`config.mk`:
```
export PLATFORM = asap7
export DESIGN_NAME = multicycle_ctrl
export DESIGN_NICKNAME = d
export VERILOG_FILES = /design/src/rtl/multicycle_ctrl.sv
export SDC_FILE = /design/constraint.sdc
export NUM_CORES = 1
export LEC_CHECK = 0
export BUFFER_PORTS_ARGS = -buffer_cell BUFx2_ASAP7_75t_R
export CORE_MARGIN = 1.2
export CORE_UTILIZATION = 24
export CORNER = TC
export DETAILED_ROUTE_END_ITERATION = 16
export PLACE_DENSITY = 0.47
export RECOVER_POWER = 25
export SETUP_SLACK_MARGIN = 10.0
export SKIP_LAST_GASP = 1
export SLEW_MARGIN = 10
export SYNTH_ARGS = -nofsm -noshare
export SYNTH_HDL_FRONTEND = slang
export SYNTH_SLANG_ARGS = --single-unit
```
`constraint.sdc`:
```
# times in ps, capacitances in fF
create_clock -name clk -period 860 [get_ports clk]
set_clock_uncertainty 15 [all_clocks]
set_input_delay 43 -clock clk [delete_from_list [all_inputs] [get_ports clk]]
set_output_delay 43 -clock clk [all_outputs]
set_load 0.5 [all_outputs]
```
`src/rtl/multicycle_ctrl.sv`:
```
// ============================================================================
// multicycle_ctrl
// ----------------------------------------------------------------------------
// Multi-cycle sequencing controller for an RV32I datapath. The opcode is
// latched in FETCH, and a Moore FSM then steps through FETCH, DECODE, EXEC,
// MEM and WB. The block drives the datapath enables and a PC-update strobe.
// Data-memory accesses use a mem_ready handshake with a timeout that traps.
// ALU_CC generation lives in the ALU controller; this block only sequences.
//
// Parameters
//   MEM_TIMEOUT : consecutive mem_ready-low MEM cycles before trapping (1..255)
//   RET_W       : width of the retired-instruction counter
//
// Ports
//   clk        in   rising-edge clock
//   reset      in   synchronous, active-high reset
//   opcode     in   [6:0] Instr[6:0], valid during FETCH
//   mem_ready  in   data-memory completion, looked at only in MEM
//   pc_en      out  PC load enable (instruction retires this cycle)
//   ir_en      out  high in FETCH; the opcode is captured on this edge
//   RegWrite   out  register-file write enable
//   MemtoReg   out  write-back mux select (1 = ReadData)
//   ALUsrc     out  ALU B-operand mux select (1 = ExtImm)
//   MemWrite   out  data-memory write enable
//   MemRead    out  data-memory read enable
//   Branch     out  branch qualify, ANDed with ALUZero in the datapath
//   trap       out  high while in TRAP
//   trap_cause out  [1:0] 00 none, 01 illegal opcode, 10 memory timeout
//   state      out  [2:0] FSM state encoding, for debug
//   retired    out  [RET_W-1:0] completed-instruction count, wraps
// ============================================================================
module multicycle_ctrl #(
  parameter int MEM_TIMEOUT = 16,
  parameter int RET_W       = 32
) (
  input  logic             clk,
  input  logic             reset,
  input  logic [6:0]       opcode,
  input  logic             mem_ready,
  output logic             pc_en,
  output logic             ir_en,
  output logic             RegWrite,
  output logic             MemtoReg,
  output logic             ALUsrc,
  output logic             MemWrite,
  output logic             MemRead,
  output logic             Branch,
  output logic             trap,
  output logic [1:0]       trap_cause,
  output logic [2:0]       state,
  output logic [RET_W-1:0] retired
);

  // --------------------------------------------------------------------------
  // State encoding. Kept as plain 3-bit codes rather than an enum so the two
  // unused codes (6, 7) remain representable and can be recovered from.
  // --------------------------------------------------------------------------
  localparam logic [2:0] ST_FETCH  = 3'd0;
  localparam logic [2:0] ST_DECODE = 3'd1;
  localparam logic [2:0] ST_EXEC   = 3'd2;
  localparam logic [2:0] ST_MEM    = 3'd3;
  localparam logic [2:0] ST_WB     = 3'd4;
  localparam logic [2:0] ST_TRAP   = 3'd5;

  // RV32I major opcodes handled by this controller.
  localparam logic [6:0] OPC_R      = 7'b0110011;
  localparam logic [6:0] OPC_I_ALU  = 7'b0010011;
  localparam logic [6:0] OPC_LOAD   = 7'b0000011;
  localparam logic [6:0] OPC_STORE  = 7'b0100011;
  localparam logic [6:0] OPC_BRANCH = 7'b1100011;

  localparam logic [1:0] CAUSE_NONE    = 2'b00;
  localparam logic [1:0] CAUSE_ILLEGAL = 2'b01;
  localparam logic [1:0] CAUSE_MEM_TO  = 2'b10;

  // Wait-counter value seen in the last permitted mem_ready-low MEM cycle.
  localparam logic [7:0] WAIT_LAST = 8'(MEM_TIMEOUT - 1);

  typedef enum logic [2:0] {
    CL_R,
    CL_I_ALU,
    CL_LOAD,
    CL_STORE,
    CL_BRANCH,
    CL_ILLEGAL
  } op_class_t;

  // --------------------------------------------------------------------------
  // Registers and internal wires
  // --------------------------------------------------------------------------
  logic [2:0]       r_state;
  logic [6:0]       r_opcode;
  logic [7:0]       r_wait;
  logic [RET_W-1:0] r_retired;
  logic [1:0]       r_trap_cause;

  logic [2:0]       w_next_state;
  op_class_t        w_class;
  logic             w_mem_timeout;
  logic             w_illegal_trap;

  // --------------------------------------------------------------------------
  // Opcode classification of the latched instruction
  // --------------------------------------------------------------------------
  // NOTE: every always_comb output gets a default before the case so no path
  // leaves it unassigned; otherwise synthesis would infer a latch.
  always_comb begin
    w_class = CL_ILLEGAL;
    case (r_opcode)
      OPC_R:      w_class = CL_R;
      OPC_I_ALU:  w_class = CL_I_ALU;
      OPC_LOAD:   w_class = CL_LOAD;
      OPC_STORE:  w_class = CL_STORE;
      OPC_BRANCH: w_class = CL_BRANCH;
      default:    w_class = CL_ILLEGAL;
    endcase
  end

  // Trap events, shared by the next-state logic and the cause register.
  assign w_illegal_trap = (r_state == ST_DECODE) && (w_class == CL_ILLEGAL);
  assign w_mem_timeout  = (r_state == ST_MEM) && !mem_ready && (r_wait == WAIT_LAST);

  // --------------------------------------------------------------------------
  // FSM process 1: state register
  // --------------------------------------------------------------------------
  // NOTE: sequential state uses non-blocking assignments so every flop samples
  // the pre-edge values regardless of the order the blocks are evaluated in.
  always_ff @(posedge clk) begin
    if (reset) begin
      r_state <= ST_FETCH;
    end else begin
      r_state <= w_next_state;
    end
  end

  // --------------------------------------------------------------------------
  // FSM process 2: next-state logic
  // --------------------------------------------------------------------------
  always_comb begin
    w_next_state = ST_FETCH;
    case (r_state)
      ST_FETCH: begin
        w_next_state = ST_DECODE;
      end
      ST_DECODE: begin
        w_next_state = w_illegal_trap ? ST_TRAP : ST_EXEC;
      end
      ST_EXEC: begin
        case (w_class)
          CL_BRANCH:          w_next_state = ST_FETCH;
          CL_R, CL_I_ALU:     w_next_state = ST_WB;
          CL_LOAD, CL_STORE:  w_next_state = ST_MEM;
          default:            w_next_state = ST_FETCH;
        endcase
      end
      ST_MEM: begin
        if (mem_ready) begin
          w_next_state = (w_class == CL_LOAD) ? ST_WB : ST_FETCH;
        end else if (w_mem_timeout) begin
          w_next_state = ST_TRAP;
        end else begin
          w_next_state = ST_MEM;
        end
      end
      ST_WB: begin
        w_next_state = ST_FETCH;
      end
      ST_TRAP: begin
        // Sticky until reset; opcode and mem_ready are ignored here.
        w_next_state = ST_TRAP;
      end
      default: begin
        // Codes 6 and 7 are unreachable; recover to FETCH if ever entered.
        w_next_state = ST_FETCH;
      end
    endcase
  end

  // --------------------------------------------------------------------------
  // FSM process 3: outputs, decoded from state and latched opcode.
  // The store-completion strobe in MEM is the one output qualified by an
  // input: a store whose mem_ready is already high on MEM entry must retire
  // in that very cycle (w = 0), so pc_en there follows mem_ready.
  // Reset forces every enable, ir_en and trap low, which also suppresses a
  // MemWrite that would otherwise be issued in the reset-asserted cycle.
  // --------------------------------------------------------------------------
  always_comb begin
    pc_en    = 1'b0;
    ir_en    = 1'b0;
    RegWrite = 1'b0;
    MemtoReg = 1'b0;
    ALUsrc   = 1'b0;
    MemWrite = 1'b0;
    MemRead  = 1'b0;
    Branch   = 1'b0;
    trap     = 1'b0;

    case (r_state)
      ST_FETCH: begin
        ir_en = 1'b1;
      end
      ST_DECODE: begin
        // All enables idle while the opcode is classified.
      end
      ST_EXEC: begin
        ALUsrc = (w_class == CL_I_ALU) || (w_class == CL_LOAD) ||
                 (w_class == CL_STORE);
        if (w_class == CL_BRANCH) begin
          Branch = 1'b1;
          pc_en  = 1'b1;
        end
      end
      ST_MEM: begin
        // Address stays ExtImm-based and the strobe is held until exit.
        ALUsrc   = 1'b1;
        MemRead  = (w_class == CL_LOAD);
        MemWrite = (w_class == CL_STORE);
        pc_en    = (w_class == CL_STORE) && mem_ready;
      end
      ST_WB: begin
        RegWrite = 1'b1;
        pc_en    = 1'b1;
        MemtoReg = (w_class == CL_LOAD);
        ALUsrc   = (w_class == CL_I_ALU) || (w_class == CL_LOAD);
      end
      ST_TRAP: begin
        trap = 1'b1;
      end
      default: begin
        // Unreachable codes drive nothing.
      end
    endcase

    if (reset) begin
      pc_en    = 1'b0;
      ir_en    = 1'b0;
      RegWrite = 1'b0;
      MemtoReg = 1'b0;
      ALUsrc   = 1'b0;
      MemWrite = 1'b0;
      MemRead  = 1'b0;
      Branch   = 1'b0;
      trap     = 1'b0;
    end
  end

  // --------------------------------------------------------------------------
  // Opcode latch, MEM wait counter, retire counter and trap cause
  // --------------------------------------------------------------------------
  // NOTE: all control registers here are reset, since the sequencing and the
  // trap/retire bookkeeping must start from known values after every reset.
  always_ff @(posedge clk) begin
    if (reset) begin
      r_opcode     <= 7'd0;
      r_wait       <= 8'd0;
      r_retired    <= '0;
      r_trap_cause <= CAUSE_NONE;
    end else begin
      if (r_state == ST_FETCH) begin
        r_opcode <= opcode;
      end

      // Cleared on the way into MEM, counts mem_ready-low cycles while there.
      if (r_state == ST_EXEC) begin
        r_wait <= 8'd0;
      end else if ((r_state == ST_MEM) && !mem_ready) begin
        r_wait <= r_wait + 8'd1;
      end

      // Every pc_en marks a completed instruction; wraps without a flag.
      if (pc_en) begin
        r_retired <= r_retired + RET_W'(1);
      end

      if (w_illegal_trap) begin
        r_trap_cause <= CAUSE_ILLEGAL;
      end else if (w_mem_timeout) begin
        r_trap_cause <= CAUSE_MEM_TO;
      end
    end
  end

  assign state      = r_state;
  assign retired    = r_retired;
  assign trap_cause = r_trap_cause;

endmodule

```
==> results.sh, run 1 <==
export IMPL_hold_viol=0
export IMPL_drt_wl_total_um=914
export IMPL_multi_input_area_um2=23.0
export IMPL_setup_worst_path_class="flop to primary output"
export IMPL_max_freq_ghz=2.16
export IMPL_yosysMostFrequentCell="DFFHQNx1"
export IMPL_cts_setup_buffers=0
export IMPL_seq_area_frac_synth_pct=36.6
export IMPL_grt_pass1_vias=2894
export IMPL_start_util_pct=24.4
export IMPL_grt_pass1_wl_mm=1.46
export IMPL_grt_use_total_pct=4.67
export IMPL_cts_made_buffers=5
export IMPL_period_share_pct=53.8
export IMPL_row_count=48
export IMPL_worst_slack_ps=397
export IMPL_p_comb_share_pct=10.8
export IMPL_cap_violations=0
export IMPL_holdWs_ps=4.43
export IMPL_drive_above_1_share_pct=36.9
export IMPL_coreArea_um2=169
export IMPL_htree_levels=2
export IMPL_tightest_slew_ps=128
export IMPL_maxSlewViolCount=0
export IMPL_ys_async_sr_fraction_pct=0
export IMPL_num_vias=3182
export IMPL_tritoncts_num_sinks=52
export IMPL_place_area_um2=47.1
export IMPL_seq_power_share_pct=54.1
export IMPL_routed_via_density=6.47
export IMPL_power_switching_mw=0.0365
export IMPL_fin_util_pct=28.8
export IMPL_nets=405
export IMPL_crit_required_ps=802
export IMPL_relSlewSlack_pct=60.1
export IMPL_startpoint="state[2]"
export IMPL_swShare_pct=25.9
export IMPL_grt_max_degree=45
export IMPL_cts_tree="built"
export IMPL_grt_setup_unrepaired="no"
export IMPL_worstSkewPairLatency_ps=62
export IMPL_hp_class="input port to flop"
export IMPL_hold_start="reset"
export IMPL_worstPathMaxFanout=18
export IMPL_status="complete, no violations"
export IMPL_die_w_um=15.5
export IMPL_setup_violations=0
export IMPL_r2r_start="state[2]"
export IMPL_cts_resized_gates=0
export IMPL_stdcell_count=492
export IMPL_firstDrtPassIters=2
export IMPL_root_buffer="BUFx4"
export IMPL_p_leak_nw=45.3
export IMPL_internal_power_mw=0.104
export IMPL_gp_congestion=0.511
export IMPL_globalRouteOverflowTotal=0
export IMPL_ys_types=30
export IMPL_power_share_clock_pct=35.1
export IMPL_pre_cts_ws_ps=470
export IMPL_cp_arrival_ps=405
export IMPL_seqCellArea_um2=15.2
export IMPL_yosysTopAreaCell="DFFHQNx1"
export IMPL_netlist_top_cells_area="DFFHQNx1, OR3x1, INVx1, XNOR2x2, AND3x1"
export IMPL_numPortBuffers=55
export IMPL_netlist_instances=340
export IMPL_syn_to_final_growth_pct=17.8
export IMPL_ys_seq_elements=52
export IMPL_end_kind="primary output"
export IMPL_detail_route_antenna_nets=0
export IMPL_drt_iter0_drc=47
export IMPL_power_density_nw_per_um2=2890
export IMPL_vdd_ir_drop_max_mv=1.08
export IMPL_yosys_warnings=1
export IMPL_synth_top_area_share_pct=36.6
export IMPL_dieArea_um2=241
export IMPL_p_total_mw=0.141
export IMPL_design_area_um2=48.8
export IMPL_post_route_min_period_ps=463
export IMPL_netlist_top_cells_count="DFFHQNx1, INVx1, OR3x1, AND3x1, AO21x1"
export IMPL_wl_m3_um=423
export IMPL_fill_cells=810
export IMPL_dp_hpwl_um=669
export IMPL_placedCellCount=477
export IMPL_fp_dieH_um=15.5
export IMPL_clk_pin_slew_ps=31
export IMPL_routedWlPerCell_um=1.86
export IMPL_synth_flop_cell="DFFHQNx1"
export IMPL_clockBufferDepth=2
export IMPL_synth_avg_cell_area_um2=0.122
export IMPL_antenna_diode_count=0
export IMPL_ios=56
export IMPL_finalSetupTns_ps=0
export IMPL_syn_area_um2=41.4
export IMPL_wl_m2_um=409
export IMPL_drc=0
export IMPL_synth_nets=350
export IMPL_critical_path_startpoint_type="flop"
export IMPL_routed_wl_m4_um=59
## registers in the layout, indices dropped and copies added, names as in the netlist
| signal | count |
|---|---|
| state | 3 |
| r_wait | 8 |
| r_opcode | 7 |
| retired | 32 |
| trap_cause | 2 |
## final timing paths
kind | slack, ps | depth (start not counted) | to
worst max register to register | 471 | 6 | retired[24]
worst min register to register | 46 | 1 | retired[31]
worst max-delay path | 397 | 6 | pc_en
worst min-delay path | 4 | 2 | retired[29]
## kinds of logic (layout without fill, tap and decap cells)
group / count (synthesis) / count (layout) / synth area share [%]
simple gates: 148 / 148 / 33.1
xor+xnor: 13 / 13 / 5.04
flops: 52 / 52 / 36.6
buf+inv: 62 / 118 / 7.82
compound gates: 65 / 65 / 17.4
## routing by layer
layer / global-route usage [%] / part of all wire (%) / vias up
M4: 1.98 / 6.5 / 30
M1: - / - / 1276
M2: 10.7 / 45 / 1749
M7: 0 / 0 / -
M3: 8.92 / 46 / 127
M5: 1.11 / 2.3 / 0
M6: 0 / 0 / 0
## power by group through the flow
stage / sequential [mW] / clock (mW) / combinational, mW
after floorplan: 0.0783 / 0 / 0.0135
after global placement: 0.0795 / 0 / 0.0148
after detailed placement: 0.0795 / 0 / 0.0148
after CTS: 0.0763 / 0.0509 / 0.0154
after global routing: 0.0765 / 0.0527 / 0.0162
final: 0.0763 / 0.0495 / 0.0152
## critical path, stage by stage, from the launching register on
cell	delay, ps
DFFHQNx1	84
INVx2	28
OR3x1	39
OR4x1	80
AND2x2	69
NOR2x1	17
BUFx2	21
## cell type report
type | instances | area share [%]
clock buffers | 7 | 2.09
inverters | 47 | 4.28
flip-flops and latches | 52 | 31.1
clock inverters | 1 | 0.209
multi-input cells | 226 | 47.1
well taps | 96 | 5.74
repair buffers | 63 | 9.45
## placed cells by master (no fill, tap or decap), drive strengths merged, types with 15 or more instances in the layout
cell	instances
BUF	70
DFFHQN	52
INV	48
OR3	33
AND3	21
AO21	21
NAND2	18
AND2	18
NOR2	15
OA211	15
## what timing repair did
item	in CTS	in global routing
endpoints found under the hold margin	7	0
setup endpoints to repair	0	0
hold buffers	7	0
Power figures use the tool's default switching activity.
==> run 2: changes to the inputs <==
==> constraint.sdc (replaced) <==
# times in ps, capacitances in fF
create_clock -name clk -period 470 [get_ports clk]
set_clock_uncertainty 15 [all_clocks]
set_input_delay 23.5 -clock clk [delete_from_list [all_inputs] [get_ports clk]]
set_output_delay 23.5 -clock clk [all_outputs]
set_load 0.5 [all_outputs]
==> run 2 against run 1 <==
  * Final cell count rose by 2.0%
  * Clock-buffer cell count down 1
  * First-iteration DRC count rose by 45%
  * Cell area up 1.3%
  * Sequential share of layout area down 0.39 points
  * Register-to-register slack got worse by 370 ps
  * Wire length shrank 1.8%
  * Global-route usage shrank 0.086 points
  * Die area is the same
  * Combinational power is 90% higher
  * Sequential cell count did not move
  * Sequential power is 83% higher
  * Largest power group unchanged
  * Highest routed layer unchanged
==> results.sh, run 2 (synthesized netlist as in run 1, its figures left out) <==
export IMPL_row_count=48
export IMPL_grt_pass1_vias=2929
export IMPL_holdWs_ps=0.204
export IMPL_syn_to_final_growth_pct=19.3
export IMPL_power_density_nw_per_um2=5010
export IMPL_max_freq_ghz=2.37
export IMPL_tightest_slew_ps=127
export IMPL_antenna_diode_count=0
export IMPL_detail_route_antenna_nets=0
export IMPL_layout_commonest_cell="BUFx2"
export IMPL_end_kind="primary output"
export IMPL_drt_wl_total_um=898
export IMPL_worstSkewPairLatency_ps=61
export IMPL_grt_setup_unrepaired="no"
export IMPL_cap_violations=0
export IMPL_final_cell_mix="BUFx2, DFFHQNx1, INVx1, OR3x1, AND3x1"
export IMPL_num_vias=3120
export IMPL_fp_dieH_um=15.5
export IMPL_globalRouteOverflowTotal=0
export IMPL_dieArea_um2=241
export IMPL_coreArea_um2=169
export IMPL_drc=0
export IMPL_nets=415
export IMPL_max_stage_delay_ps=83
export IMPL_critical_path_startpoint_type="flop"
export IMPL_largest_register_ffs=32
export IMPL_grt_max_degree=29
export IMPL_crit_chain="INVx2 > OR3x1 > OR4x1 > AND2x4 > NOR2x1 > BUFx2"
export IMPL_tritoncts_num_sinks=52
export IMPL_firstDrtPassIters=4
export IMPL_p_leak_nw=46.0
export IMPL_design_area_um2=49.4
export IMPL_ios=56
export IMPL_relSlewSlack_pct=60.2
export IMPL_vdd_ir_drop_max_mv=1.34
export IMPL_setup_worst_path_class="flop to primary output"
export IMPL_path_delay_family="simple AND/OR/NAND/NOR gates"
export IMPL_post_route_min_period_ps=422
export IMPL_grt_use_total_pct=4.58
export IMPL_stdcell_count=502
export IMPL_period_share_pct=89.9
export IMPL_htree_levels=2
export IMPL_drive_above_1_share_pct=38.4
export IMPL_start_util_pct=24.4
export IMPL_crit_required_ps=432
export IMPL_finalSetupTns_ps=0
export IMPL_cp_arrival_ps=384
export IMPL_routedWlPerCell_um=1.79
export IMPL_place_area_um2=47.2
export IMPL_gp_congestion=0.510
export IMPL_cpMaxStageDelayCell="DFFHQNx1"
export IMPL_grt_pass1_wl_mm=1.45
export IMPL_placedCellCount=478
export IMPL_dp_hpwl_um=670
export IMPL_die_w_um=15.5
export IMPL_setup_violations=0
export IMPL_clk_pin_slew_ps=32
export IMPL_hp_class="input port to flop"
export IMPL_maxSlewViolCount=0
export IMPL_drt_iter0_drc=68
export IMPL_worstPathMaxFanout=18
export IMPL_status="complete, no violations"
export IMPL_cts_made_buffers=5
export IMPL_clockBufferDepth=2
export IMPL_hold_viol=0
export IMPL_p_total_mw=0.248
export IMPL_numPortBuffers=55
export IMPL_cts_tree="built"
export IMPL_root_buffer="BUFx4"
export IMPL_cp_buffers_inverters=2
export IMPL_routed_via_density=6.22
run 2: what timing repair did:
action	CTS	global route
gates resized for setup	0	1
hold buffers	16	0
setup buffers	0	0
setup endpoints to repair	0	1
hold endpoints to repair	16	0
run 2: per-layer routing:
metal,up-vias,wire length [µm],track usage (%)
M7,-,0,0
M6,0,0,0
M5,0,18,0.872
M4,30,57,1.63
M3,122,420,8.85
M2,1672,402,10.9
M1,1296,-,-
run 2: power by group:
group / switching (mW) / internal, mW
Clock: 0.0476 / 0.0313
Combinational: 0.0153 / 0.0136
Sequential: 0.00513 / 0.135
run 2: path summary, 6_finish.rpt:
| path | endpoint | startpoint | cells after the start | slack [ps] |
|---|---|---|---|---|
| setup / recovery | pc_en | state[2] | 6 | 48 |
| hold / removal | retired[10] | reset | 3 | 0.2 |
| setup reg to reg | retired[3] | state[2] | 6 | 99 |
| hold reg to reg | retired[31] | retired[31] | 1 | 45 |
run 2: area by class of cell:
type | count | area (µm²)
tap | 96 | 2.80
multi-input combinational | 226 | 23.1
clock buffer | 6 | 0.714
clock inverter | 2 | 0.219
sequential | 52 | 15.2
inverter | 47 | 2.08
timing repair buffer | 73 | 5.35
fill | 837 | 120
run 2: tightest hold or removal path, stage by stage:
cell and delay, ps:
BUFx2 13, BUFx2 40, AOI21x1 16
run 2: through the flow:
| step | setup slack [ps] | utilization, % |
|---|---|---|
| floorplan | 136 | - |
| detailed placement | 79.8 | 27.9 |
| global route | 29.6 | 29.2 |
| finish | 47.6 | 29.2 |
| global placement | 88.0 | 27.9 |
| CTS | 25.7 | 29.1 |
